**config.mk**
```make
export PLATFORM = asap7
export DESIGN_NAME = pipe_skid_stage_flat
export DESIGN_NICKNAME = d
export VERILOG_FILES = /design/src/rtl/pipe_skid_stage_if.sv /design/src/rtl/pipe_skid_stage.sv /design/src/flat_wrapper.sv
export SDC_FILE = /design/constraint.sdc
export NUM_CORES = 1
export LEC_CHECK = 0
export BUFFER_PORTS_ARGS = -buffer_cell BUFx2_ASAP7_75t_R
export CAP_MARGIN = 20
export CORE_ASPECT_RATIO = 0.9
export CORE_UTILIZATION = 47
export CORNER = WC
export CTS_CLUSTER_DIAMETER = 40
export DETAILED_ROUTE_END_ITERATION = 8
export GPL_TIMING_DRIVEN = 0
export PLACE_DENSITY = 0.72
export SYNTH_ARGS = -nofsm -noshare
export SYNTH_HDL_FRONTEND = slang
export SYNTH_SLANG_ARGS = --single-unit
```
**constraint.sdc**
```tcl
# times in ps, capacitances in fF
create_clock -name clk -period 500 [get_ports clk]
set_input_delay 125 -clock clk [delete_from_list [all_inputs] [get_ports clk]]
set_output_delay 125 -clock clk [all_outputs]
set_load 0.5 [all_outputs]
```
**src/rtl/pipe_skid_stage_if.sv**
```systemverilog
// Valid/ready payload channel shared by the producer and consumer sides of a pipeline stage.
// The master drives valid and data; the slave answers with ready.
interface pipe_skid_stage_if #(
    parameter int DATA_WIDTH = 32
);
    logic                  valid;
    logic                  ready;
    logic [DATA_WIDTH-1:0] data;

    modport master (output valid, output data, input ready);
    modport slave  (input valid, input data, output ready);
endinterface

```
**src/rtl/pipe_skid_stage.sv**
```systemverilog
// Pipeline register with a 2-entry skid buffer and flush; 1-cycle latency, 1 entry/cycle.
// Backpressure: registered in_ready drops only when both entries are held, never from out_ready directly.
module pipe_skid_stage #(
    parameter int DATA_WIDTH   = 32,
    parameter bit FLUSH_TO_RST = 1'b1
) (
    input  logic                  clk,
    input  logic                  rst,
    input  logic [DATA_WIDTH-1:0] rst_value,
    input  logic                  in_flush,
    pipe_skid_stage_if.slave      in_if,
    pipe_skid_stage_if.master     out_if,
    output logic [1:0]            occupancy
);
    typedef enum logic [1:0] {
        EMPTY = 2'd0,
        BUSY  = 2'd1,
        FULL  = 2'd2
    } state_t;

    state_t                state;
    state_t                state_nxt;
    logic [DATA_WIDTH-1:0] main_dat;
    logic [DATA_WIDTH-1:0] main_nxt;
    logic [DATA_WIDTH-1:0] skid_dat;
    logic [DATA_WIDTH-1:0] skid_nxt;
    logic                  in_rdy;
    logic                  in_xfer;
    logic                  out_xfer;

    assign in_xfer  = in_if.valid & in_rdy;
    assign out_xfer = (state != EMPTY) & out_if.ready;

    always_comb begin
        state_nxt = state;
        main_nxt  = main_dat;
        skid_nxt  = skid_dat;
        if (in_flush) begin
            // Both transfers of this cycle are voided; the flushed entry is simply dropped.
            state_nxt = EMPTY;
            if (FLUSH_TO_RST) begin
                main_nxt = rst_value;
                skid_nxt = rst_value;
            end
        end else begin
            unique case (state)
                EMPTY: begin
                    if (in_xfer) begin
                        main_nxt  = in_if.data;
                        state_nxt = BUSY;
                    end
                end
                BUSY: begin
                    if (in_xfer && out_xfer) begin
                        main_nxt = in_if.data;
                    end else if (in_xfer) begin
                        skid_nxt  = in_if.data;
                        state_nxt = FULL;
                    end else if (out_xfer) begin
                        state_nxt = EMPTY;
                    end
                end
                FULL: begin
                    if (out_xfer) begin
                        main_nxt  = skid_dat;
                        state_nxt = BUSY;
                    end
                end
                default: state_nxt = EMPTY;
            endcase
        end
    end

    always_ff @(posedge clk) begin
        if (!rst) begin
            state    <= EMPTY;
            main_dat <= rst_value;
            skid_dat <= rst_value;
            in_rdy   <= 1'b1;
        end else begin
            state    <= state_nxt;
            main_dat <= main_nxt;
            skid_dat <= skid_nxt;
            in_rdy   <= (state_nxt != FULL);
        end
    end

    assign in_if.ready  = in_rdy;
    assign out_if.valid = (state != EMPTY);
    assign out_if.data  = main_dat;
    assign occupancy    = state;
endmodule
```
**src/flat_wrapper.sv**
```systemverilog
// flat-port wrapper written by rule: the top's interface ports become plain ports
module pipe_skid_stage_flat 
#(
    parameter int DATA_WIDTH   = 32,
    parameter bit FLUSH_TO_RST = 1'b1
)
  (clk, rst, rst_value, in_flush, occupancy, in_if_valid, in_if_data, in_if_ready, out_if_valid, out_if_data, out_if_ready);
  pipe_skid_stage_if #(.DATA_WIDTH(DATA_WIDTH)) in_if_i ();
  pipe_skid_stage_if #(.DATA_WIDTH(DATA_WIDTH)) out_if_i ();
  input  logic clk;
  input  logic rst;
  input  logic [DATA_WIDTH-1:0] rst_value;
  input  logic in_flush;
  output logic [1:0] occupancy;
  input wire logic [$bits(in_if_i.valid)-1:0] in_if_valid;
  input wire logic [$bits(in_if_i.data)-1:0] in_if_data;
  output wire logic [$bits(in_if_i.ready)-1:0] in_if_ready;
  output wire logic [$bits(out_if_i.valid)-1:0] out_if_valid;
  output wire logic [$bits(out_if_i.data)-1:0] out_if_data;
  input wire logic [$bits(out_if_i.ready)-1:0] out_if_ready;
  assign in_if_i.valid = in_if_valid;
  assign in_if_i.data = in_if_data;
  assign in_if_ready = in_if_i.ready;
  assign out_if_valid = out_if_i.valid;
  assign out_if_data = out_if_i.data;
  assign out_if_i.ready = out_if_ready;
  pipe_skid_stage #(.DATA_WIDTH(DATA_WIDTH), .FLUSH_TO_RST(FLUSH_TO_RST)) u_core (.clk(clk), .rst(rst), .rst_value(rst_value), .in_flush(in_flush), .in_if(in_if_i), .out_if(out_if_i), .occupancy(occupancy));
endmodule
```
==> results of run 1 <==
[sequential cells by signal (all words and copies together), names as in the netlist]
register	count
u_core.out_if.data	32
u_core.occupancy	2
u_core.skid_dat	32
u_core.in_if.ready	1
[worst max path at each step]
stage | slack (ps) | startpoint | cells after the start | to
after floorplan | 121 | in_flush | 6 | u_core.skid_dat[0]
after global placement | 48 | in_flush | 7 | u_core.skid_dat[1]
after detailed placement | 47 | in_flush | 7 | u_core.skid_dat[7]
after CTS | 19 | u_core.occupancy[1] | 4 | occupancy[1]
after global routing | 1 | u_core.occupancy[1] | 4 | occupancy[1]
final | 16 | u_core.in_if.ready | 3 | in_if_ready
[per-stage QoR]
stage                     power [mW]  cells  hold slack (ps)  worst slack (ps)  cell area (µm²)
final                          0.297    658             57.7              16.1             67.5
after CTS                      0.297    658             56.2              19.3             67.5
after global placement         0.210    642              119              48.3             65.7
after floorplan                0.189    462              118               121             55.9
after detailed placement       0.211    642              120              47.0             65.7
after global routing           0.306    658             51.0              1.24             67.5
[power by group through the flow]
stage	sequential, mW	combinational, mW	clock, mW
after floorplan	0.142	0.0472	0
after global placement	0.142	0.0678	0
after detailed placement	0.142	0.0685	0
after CTS	0.138	0.0688	0.0903
after global routing	0.139	0.0724	0.0950
final	0.138	0.0691	0.0898
[per-layer routing]
metal  vias up  share of wire  track usage
M1        1927              -            -
M2        2683           0.35        0.255
M3         488           0.45        0.211
M4          96           0.14       0.0466
M5           0          0.048       0.0378
M6           0              0            0
M7           -              0            0
[layout by cell type (no fill, tap or decap), types with 7 or more instances in the layout]
cell type	n
AND2x2	34
AND4x1	32
AND5x1	32
AO21x1	67
AO21x2	30
AO221x1	32
BUFx2	145
BUFx4	9
BUFx6f	7
DFFHQNx1	67
INVx1	68
OA211x2	32
[cell type report]
type                    count  area (µm²)  area share
clock buffers              16        1.74      0.0257
inverters                  70        3.11      0.0460
flip-flops and latches     67        19.5       0.290
well taps                  76        2.22      0.0329
multi-input cells         273        28.9       0.428
plain buffers              52        4.42      0.0655
repair buffers            104        7.58       0.112
[cell families (layout without fill, tap and decap cells)]
group / Yosys count / after routing / synth area share
and+or+nand+nor: 110 / 110 / 0.202
AOI/OAI and AO/OA: 163 / 163 / 0.314
DFF: 67 / 67 / 0.349
buffers and inverters: 122 / 242 / 0.135
==> summary.md, run 1 <==
| Metric | Value |
|---|---|
| Status | `finished, final reports clean` |
| Arr. time, crit path | `between 300 and 400 ps` |
| Vias in the first global route | `around 4.9k` |
| Synth area leader | `DFFHQNx1` |
| Worst-path cell chain | `INVx1, BUFx2, BUFx2` |
| Via count | `about 5.2k` |
| Crit path kind | `reg2out` |
| Antenna Cells | `0` |
| Crit path capture type | `primary output` |
| Die ar. | `around 170 µm²` |
| Filler cell count | `655` |
| Post-route ant nets | `0` |
| First-pass DRT Iterations | `5` |
| Post-Syn Instances | `462` |
| CTS tree | `done` |
| Clock transition at path regs | `around 34 ps` |
| Fin crit period | `484 ps` |
| WL M2 | `about 540 µm` |
| P_leak | `about 780 nW` |
| Syn_nets | `between 500 and 600` |
| Fmax | `2.07 GHz` |
| Setup_tns | `0 ps` |
| Drt drc | `0` |
| I/O Pins | `about 110` |
| Slew Viols, Final | `0` |
| CTS root buffer | `BUFx4` |
| Critical R2R Launch | `u_core.occupancy[1]` |
| Endpoints failing hold | `0` |
| Hold Path End | `u_core.occupancy[1]` |
| Final wirelength | `1530 µm` |
| RSZ-0062 raised after global routing | `no` |
| Core ar. | `between 100 and 150 µm²` |
| Critical-path top delay cell | `DFFHQNx1` |
| Power Internal | `between 200 and 250 µW` |
| CTS sink count | `67` |
| Ys Warns | `1` |
| Seq cells post-synth | `67` |
| Primary FF master, synth | `DFFHQNx1` |
| Distinct cell type count after synthesis | `26` |
| Post-DP HPWL | `between 1000 and 1500 µm` |
| Cts repair resizes | `0` |
| CP max stage delay | `approximately 110 ps` |
| Site row count | `38` |
| Area delta synth->final | `20.6%` |
| Reg2reg setup slack | `89 ps` |
| Total Nets Final | `approximately 650` |
| Reg2reg end | `u_core.skid_dat[2]` |
| Final Core Density | `0.574` |
| Num CTS Buffers | `9` |
| CP dominant cell by count | `BUFx2` |
| Pwr dens | `4400 nW/µm²` |
| Count leader, synth | `INVx1` |
| # port buffers | `roughly 100` |
| Clock Latency Late Sink | `94 ps` |
| Hold Path Depth | `2` |
| DR vias/cell | `roughly 7.9` |
| Layout cell share with drive strength beyond 1 | `0.473` |
| Sw Share | `0.260` |
| Setup Skew | `~7.0 ps` |
| Synth top area cells | `DFFHQNx1 (35%), AO21x1 (10%), AO221x1 (8.3%)` |
| Hold Path Origin | `out_if_ready` |
| Gr usage total | `0.112` |
| Final setup viols | `0` |
| CP required | `375 ps` |
| Fraction of registers with async set/reset | `0` |
| Max cap viols | `0` |
| Worst setup SP type | `flip-flop` |
| Largest net degree at the start of global routing | `11` |
| Syn_area_per_cell | `0.121 µm²` |
| Floorplan die width | `around 13 µm` |
| Slew @ Worst Pin | `96.2 ps` |
| Worst Path Buf+Inv | `3` |
| Seq/Total Area, Yosys | `0.349` |
| VDD IR max | `between 1.5 and 2 mV` |
| Starting Density | `0.476` |
| Hold Path Class | `in2reg` |
| Psw | `77.2 µW` |
| Post-CTS Hold Buffers | `0` |
| Synth top cells by count | `INVx1 (68), AO21x1 (67), DFFHQNx1 (67), BUFx2 (39), AND2x2 (34)` |
| Share of the synthesized area in the top cell type | `0.349` |
| Worst path top cell family by delay | `buffers and inverters` |
| Post-synthesis cell area | `between 50 and 60 µm²` |
| Combinational share of power | `0.233` |
| Period utilisation layout | `0.968` |
| Maximum fanout along the worst path | `10` |
| Clock Power Share | `0.302` |
| Wire length on M4 | `220 µm` |
| M3 Wirelength | `slightly below 700 µm` |
| Chip height | `around 12 µm` |
| Worst r2r path cells | `6` |
| Worst slew margin | `0.699` |
| Sequential power share | `0.465` |
| GRT overflow | `0` |
| H-tree levels | `3` |
| WL/cell | `between 2 and 2.5 µm` |
| DR iter-0 viols | `146` |
| Post-CTS Setup Bufs | `0` |
| First-pass GRT wire length | `around 2300 µm` |
| Max Root-Sink Buffers | `2` |
| GP Congestion | `approximately 0.58` |
Power figures use the tool's default switching activity.
==> run 2, diff against run 1 <==
--- a/config.mk
+++ b/config.mk
@@ -5,7 +5,7 @@
 export SDC_FILE = /design/constraint.sdc
 export NUM_CORES = 1
 export LEC_CHECK = 0
-export BUFFER_PORTS_ARGS = -buffer_cell BUFx2_ASAP7_75t_R
+export BUFFER_PORTS_ARGS = -buffer_cell BUFx4_ASAP7_75t_R
 export CAP_MARGIN = 20
 export CORE_ASPECT_RATIO = 0.9
 export CORE_UTILIZATION = 47
@@ -14,6 +14,7 @@
 export DETAILED_ROUTE_END_ITERATION = 8
 export GPL_TIMING_DRIVEN = 0
 export PLACE_DENSITY = 0.72
+export SKIP_LAST_GASP = 1
 export SYNTH_ARGS = -nofsm -noshare
 export SYNTH_HDL_FRONTEND = slang
 export SYNTH_SLANG_ARGS = --single-unit
==> run 2 against run 1 <==
- cell count rose by 0.15%
- die area unchanged
- hold slack worse by 2.1 ps
- total power grew 9.0%
- non-clock buffer count rose by 1
- clock skew up 0.62 ps
- via count shrank 1.9%
- first-iteration DRC count increased by 31%
- clock power grew 21%
- setup slack worse by 5.1 ps
- utilization rose by 3.0 points
- register-to-register slack better by 6 ps
- largest cell class unchanged
- highest routed layer unchanged
==> summary.md, run 2 (synthesis gave the netlist of run 1 again) <==
| Metric | Value |
|---|---|
| Largest net degree at the start of global routing | `12 (+1)` |
| Final Core Density | `0.605 (+0.0304)` |
| # port buffers | `104 (unchanged)` |
| Worst slew margin | `0.716 (+0.0168)` |
| Chip height | `12.3 µm (unchanged)` |
| Pwr dens | `4560 nW/µm² (+3.6%)` |
| Final wirelength | `1540 µm (+1.1%)` |
| First-pass GRT wire length | `2400 µm (+2.5%)` |
| Total Nets Final | `647 (+0.15%)` |
| Endpoints failing hold | `0 (unchanged)` |
| Die ar. | `167 µm² (unchanged)` |
| CTS sink count | `67 (unchanged)` |
| Core ar. | `117 µm² (unchanged)` |
| Starting Density | `0.476 (unchanged)` |
| Post-route ant nets | `0 (unchanged)` |
| Filler cell count | `676 (+3.2%)` |
| Maximum fanout along the worst path | `10 (unchanged)` |
| P_leak | `871 nW (+12%)` |
| Global Route M4 Usage | `0.0452 (-0.00145)` |
| Clock transition at path regs | `36 ps (+2 ps)` |
| Gr usage total | `0.115 (+0.00327)` |
| Max cap viols | `0 (unchanged)` |
| Pre-CTS setup slack | `36.4 ps (-10.6 ps)` |
| DR iter-0 viols | `191 (+31%)` |
| RSZ-0062 raised after global routing | `yes` |
| Fin crit period | `489 ps (+5.12 ps)` |
| Vias in the first global route | `4,874 (-1.1%)` |
| GRT M2 Usage | `0.264 (+0.00864)` |
| Fmax | `2.04 GHz (-1.0%)` |
| CTS root buffer | `BUFx4` |
| Final setup viols | `0 (unchanged)` |
| Status | `finished, final reports clean` |
| GRT busiest layer | `M2` |
| GRT overflow | `0 (unchanged)` |
| Most frequent cells in the layout | `BUFx4 (113), INVx1 (67), AO21x1 (67), DFFHQNx1 (67), BUFx2 (40)` |
| First-pass DRT Iterations | `4 (-1)` |
| CP required | `375 ps (about the same)` |
| CTS tree | `done` |
| Max Root-Sink Buffers | `2 (unchanged)` |
| Via count | `5,094 (-1.9%)` |
| Clock Latency Late Sink | `95 ps (about the same)` |
| Drt drc | `0 (unchanged)` |
| Slew Viols, Final | `0 (unchanged)` |
| DR vias/cell | `7.73 (-2.1%)` |
| Final std cells w/o fill | `659 (+0.15%)` |
| Layout cell share with drive strength beyond 1 | `0.475 (+0.00262)` |
| Slew @ Worst Pin | `90.8 ps (-5.37 ps)` |
| Setup Skew | `7.63 ps (+0.619 ps)` |
| Post-DP HPWL | `1110 µm (+2.1%)` |
| WL/cell | `2.34 µm (+0.96%)` |
| Worst setup SP type | `flip-flop` |
| Crit path kind | `reg2out` |
| Crit path capture type | `primary output` |
| VDD IR max | `1.88 mV (+25%)` |
| Hold Path Class | `in2reg` |
| Most common cell after layout, fill and taps aside | `BUFx4` |
| M3 usage | `0.222 (+0.0114)` |
| Floorplan die width | `13.5 µm (unchanged)` |
| H-tree levels | `3 (unchanged)` |
| Area delta synth->final | `27.0%` |
| Placed cell count | `642 (unchanged)` |
| Arr. time, crit path | `364 ps (+5 ps)` |
| Antenna Cells | `0 (unchanged)` |
| GP Congestion | `0.582 (+0.28%)` |
| Num CTS Buffers | `9 (unchanged)` |
| Period utilisation layout | `0.978 (+0.0102)` |
| Crit path setup slack, layout | `11.0 ps (-5.12 ps)` |
| I/O Pins | `105 (unchanged)` |
| Site row count | `38 (unchanged)` |
[run 2: metal layers]
layer  routed length (µm)  up-vias
M7                      0        -
M6                      0        0
M5                     59        0
M4                    187       76
M3                    717      412
M2                    579     2677
M1                      -     1929
[run 2: cell type report]
cell class | instances | area [µm²] | area share
inverter | 70 | 3.12 | 0.0439
buffer | 51 | 4.34 | 0.0612
sequential | 67 | 19.5 | 0.275
multi-input combinational | 273 | 28.9 | 0.406
clock inverter | 1 | 0.0729 | 0.00103
clock buffer | 15 | 2.11 | 0.0298
timing repair buffer | 106 | 10.8 | 0.151
tap | 76 | 2.22 | 0.0312
[run 2: where the power goes]
part / internal, mW / leakage (nW) / switching [mW] / total [mW]
Sequential: 0.135 / 207 / 0.00303 / 0.138
Clock: 0.0631 / 40.0 / 0.0458 / 0.109
Combinational: 0.0458 / 624 / 0.0305 / 0.0769
Total: 0.244 / 871 / 0.0793 / 0.324
[run 2: path summary, 6_finish.rpt]
check                                 to  slack (ps)              startpoint  cells past startpoint
setup / recovery            occupancy[1]          11     u_core.occupancy[1]                      4
hold / removal       u_core.occupancy[1]          56            out_if_ready                      2
setup reg to reg      u_core.skid_dat[1]          95     u_core.occupancy[1]                      6
hold reg to reg   u_core.out_if.data[21]         120  u_core.out_if.data[21]                      3
[run 2: per-stage QoR]
stage          power (mW)  cell area (µm²)  setup TNS, ps  hold WS [ps]
2_1_floorplan       0.189             55.9              0           118
3_3_place_gp        0.218             68.8              0           119
3_5_place_dp        0.219             68.8              0           119
4_1_cts             0.325             70.9              0          55.4
5_1_grt             0.333             71.0         -0.245          49.8
6_report            0.324             71.0              0          55.6
[run 2: worst max-delay path, cell delays in order, from the launching register on]
cell	delay, ps
DFFHQNx1	115
INVx2	26
BUFx6f	37
BUFx3	42
BUFx4	46
[run 2: timing repair]
action / 4_1_cts / 5_1_grt
setup buffers: 0 / 2
gates resized for setup: 0 / 1
hold buffers: 0 / 0
setup endpoints to repair: 0 / 3
==> run 3, diff against run 2 <==
--- a/config.mk
+++ b/config.mk
@@ -7,13 +7,17 @@
 export LEC_CHECK = 0
 export BUFFER_PORTS_ARGS = -buffer_cell BUFx4_ASAP7_75t_R
 export CAP_MARGIN = 20
+export CELL_PAD_IN_SITES_DETAIL_PLACEMENT = 1
+export CELL_PAD_IN_SITES_GLOBAL_PLACEMENT = 1
 export CORE_ASPECT_RATIO = 0.9
-export CORE_UTILIZATION = 47
+export CORE_UTILIZATION = 43
 export CORNER = WC
+export CTS_BUF_LIST = BUFx8_ASAP7_75t_R
 export CTS_CLUSTER_DIAMETER = 40
 export DETAILED_ROUTE_END_ITERATION = 8
 export GPL_TIMING_DRIVEN = 0
-export PLACE_DENSITY = 0.72
+export PLACE_DENSITY_LB_ADDON = 0.1
+export SETUP_SLACK_MARGIN = 50.0
 export SKIP_LAST_GASP = 1
 export SYNTH_ARGS = -nofsm -noshare
 export SYNTH_HDL_FRONTEND = slang
==> run 3 against run 2 <==
- routed wire length grew 6.0%
- first-iteration DRC count shrank 31%
- cell count increased by 1.1%
- combinational power grew 1%
- final area rose by 0.82%
- register-to-register slack worse by 9 ps
- largest power group unchanged
- clock skew decreased by 3.8 ps
- sequential share of layout area decreased by 0.22 points
- total power grew 0.49%
- sequential power about the same
==> summary.md, run 3 (synthesis gave the netlist of run 1 again) <==
| Metric | Value |
|---|---|
| Setup Skew | `3.79 ps (-3.85 ps)` |
| First-pass GRT wire length | `2520 µm (+5.3%)` |
| CTS sink count | `67 (unchanged)` |
| # port buffers | `104 (unchanged)` |
| GP Congestion | `0.550 (-5.5%)` |
| Fin crit period | `439 ps (-49.6 ps)` |
| M3 Wirelength | `795 µm (+11%)` |
| Hold Path Class | `in2reg` |
| Total Nets Final | `653 (+0.93%)` |
| Site row count | `39 (+2.6%)` |
| Max Root-Sink Buffers | `2 (unchanged)` |
| Final wirelength | `1640 µm (+6.0%)` |
| Slew Viols, Final | `0 (unchanged)` |
| Arr. time, crit path | `314 ps (-50 ps)` |
| VDD IR max | `1.66 mV (-12%)` |
| Worst setup SP type | `flip-flop` |
| Clock Latency Late Sink | `76 ps (-19 ps)` |
| Vias in the first global route | `5,044 (+3.5%)` |
| Largest net degree at the start of global routing | `11 (-1)` |
| Post-DP HPWL | `1190 µm (+7.0%)` |
| I/O Pins | `105 (unchanged)` |
| Num CTS Buffers | `9 (unchanged)` |
| Endpoints failing hold | `0 (unchanged)` |
| H-tree levels | `3 (unchanged)` |
| Via count | `5,174 (+1.6%)` |
| Worst slew margin | `0.735 (+0.0185)` |
| Critical-path top delay cell | `DFFHQNx1` |
| Clock transition at path regs | `21 ps (-15 ps)` |
| CTS tree | `done` |
| RSZ-0062 raised after global routing | `no` |
| Most common cell after layout, fill and taps aside | `BUFx4` |
| Drt drc | `0 (unchanged)` |
| Chip height | `12.8 µm (+3.8%)` |
| Fmax | `2.28 GHz (+11%)` |
| Layout cell share with drive strength beyond 1 | `0.478 (+0.00276)` |
| Worst-path cell chain | `INVx2, BUFx6f, BUFx3, BUFx4` |
| Wire length on M4 | `160 µm (-14%)` |
| Final std cells w/o fill | `666 (+1.1%)` |
| Crit path kind | `reg2out` |
| Gr usage total | `0.112 (-0.00284)` |
| Final Core Density | `0.567 (-0.0374)` |
| Final setup viols | `0 (unchanged)` |
| Max cap viols | `0 (unchanged)` |
| Footprint of the multi-input gates | `28.9 µm² (unchanged)` |
| Core ar. | `126 µm² (+7.5%)` |
| CP required | `375 ps (about the same)` |
| Setup_tns | `0 ps (unchanged)` |
| Area delta synth->final | `28.0%` |
| WL/cell | `2.45 µm (+4.8%)` |
| Crit path capture type | `primary output` |
| Register area | `19.5 µm² (unchanged)` |
| Pwr dens | `4550 nW/µm² (-0.33%)` |
| Most frequent cells in the layout | `BUFx4 (104), INVx1 (68), AO21x1 (67), DFFHQNx1 (67), BUFx2 (45)` |
| DR vias/cell | `7.77 (+0.50%)` |
| Power Total | `326 µW (+0.49%)` |
| CTS root buffer | `BUFx8` |
| WL M2 | `611 µm (+5.5%)` |
| Filler cell count | `953 (+41%)` |
| CP max stage delay | `95 ps (-20 ps)` |
| Placed cell count | `644 (+0.31%)` |
| Maximum fanout along the worst path | `10 (unchanged)` |
| Post-route ant nets | `0 (unchanged)` |
| First-pass DRT Iterations | `4 (unchanged)` |
| Antenna Cells | `0 (unchanged)` |
| Status | `finished, final reports clean` |
| GRT overflow | `0 (unchanged)` |
| Slew @ Worst Pin | `84.9 ps (-5.92 ps)` |
| Starting Density | `0.443 (-0.0331)` |
| Floorplan die width | `14.0 µm (+3.9%)` |
| Period utilisation layout | `0.879 (-0.0993)` |
| P_leak | `881 nW (+1.2%)` |
| Die ar. | `180 µm² (+7.8%)` |
| DR iter-0 viols | `132 (-31%)` |
[run 3: path summary, 6_finish.rpt]
kind | startpoint | to | slack, ps | cells after the start
max | u_core.occupancy[1] | occupancy[1] | 61 | 4
max reg2reg | u_core.occupancy[0] | u_core.out_if.data[8] | 86 | 6
min reg2reg | u_core.out_if.data[21] | u_core.out_if.data[21] | 121 | 3
min | out_if_ready | u_core.occupancy[1] | 80 | 2
[run 3: worst max-delay path: cells and delay by family (launching register included)]
family / cells / cell delay, ps
buffers and inverters: 4 / 142
DFF: 1 / 95
[run 3: what timing repair did]
item / CTS / global route
setup buffers: 2 / 5
endpoints found under the hold margin: 0 / 0
hold buffers: 0 / 0
endpoints found under the setup margin: 3 / 2
gates resized for setup: 2 / 0
[run 3: cell type report]
type | instances | area share
Sequential cell | 67 | 0.273
Clock buffer | 12 | 0.0293
Clock inverter | 3 | 0.00224
Timing Repair Buffer | 111 | 0.155
Inverter | 70 | 0.0436
Tap cell | 78 | 0.0318
Buffer | 52 | 0.0619
Multi-Input combinational cell | 273 | 0.403
[run 3: per-stage QoR]
stage / worst slack, ps / cell area [µm²] / hold WS, ps
after floorplan: 121 / 55.9 / 118
after global placement: 29.2 / 68.8 / 119
after detailed placement: 28.1 / 68.8 / 120
after CTS: 45.7 / 71.3 / 77.0
after global routing: 50.6 / 71.6 / 75.7
final: 60.6 / 71.6 / 79.9
[run 3: per-layer routing]
layer  GRT usage  share of wire  vias to the layer above
M2         0.242           0.37                     2760
M7             0              0                        -
M6             0              0                        0
M1             -              -                     1940
M3         0.233           0.49                      392
M4        0.0350          0.098                       82
M5        0.0378          0.042                        0
[run 3: report_power, final]
part / leakage (nW) / total (mW) / switching, mW / internal [mW]
logic: 633 / 0.0778 / 0.0310 / 0.0462
registers: 207 / 0.139 / 0.00306 / 0.136
clock network: 41.4 / 0.109 / 0.0443 / 0.0644
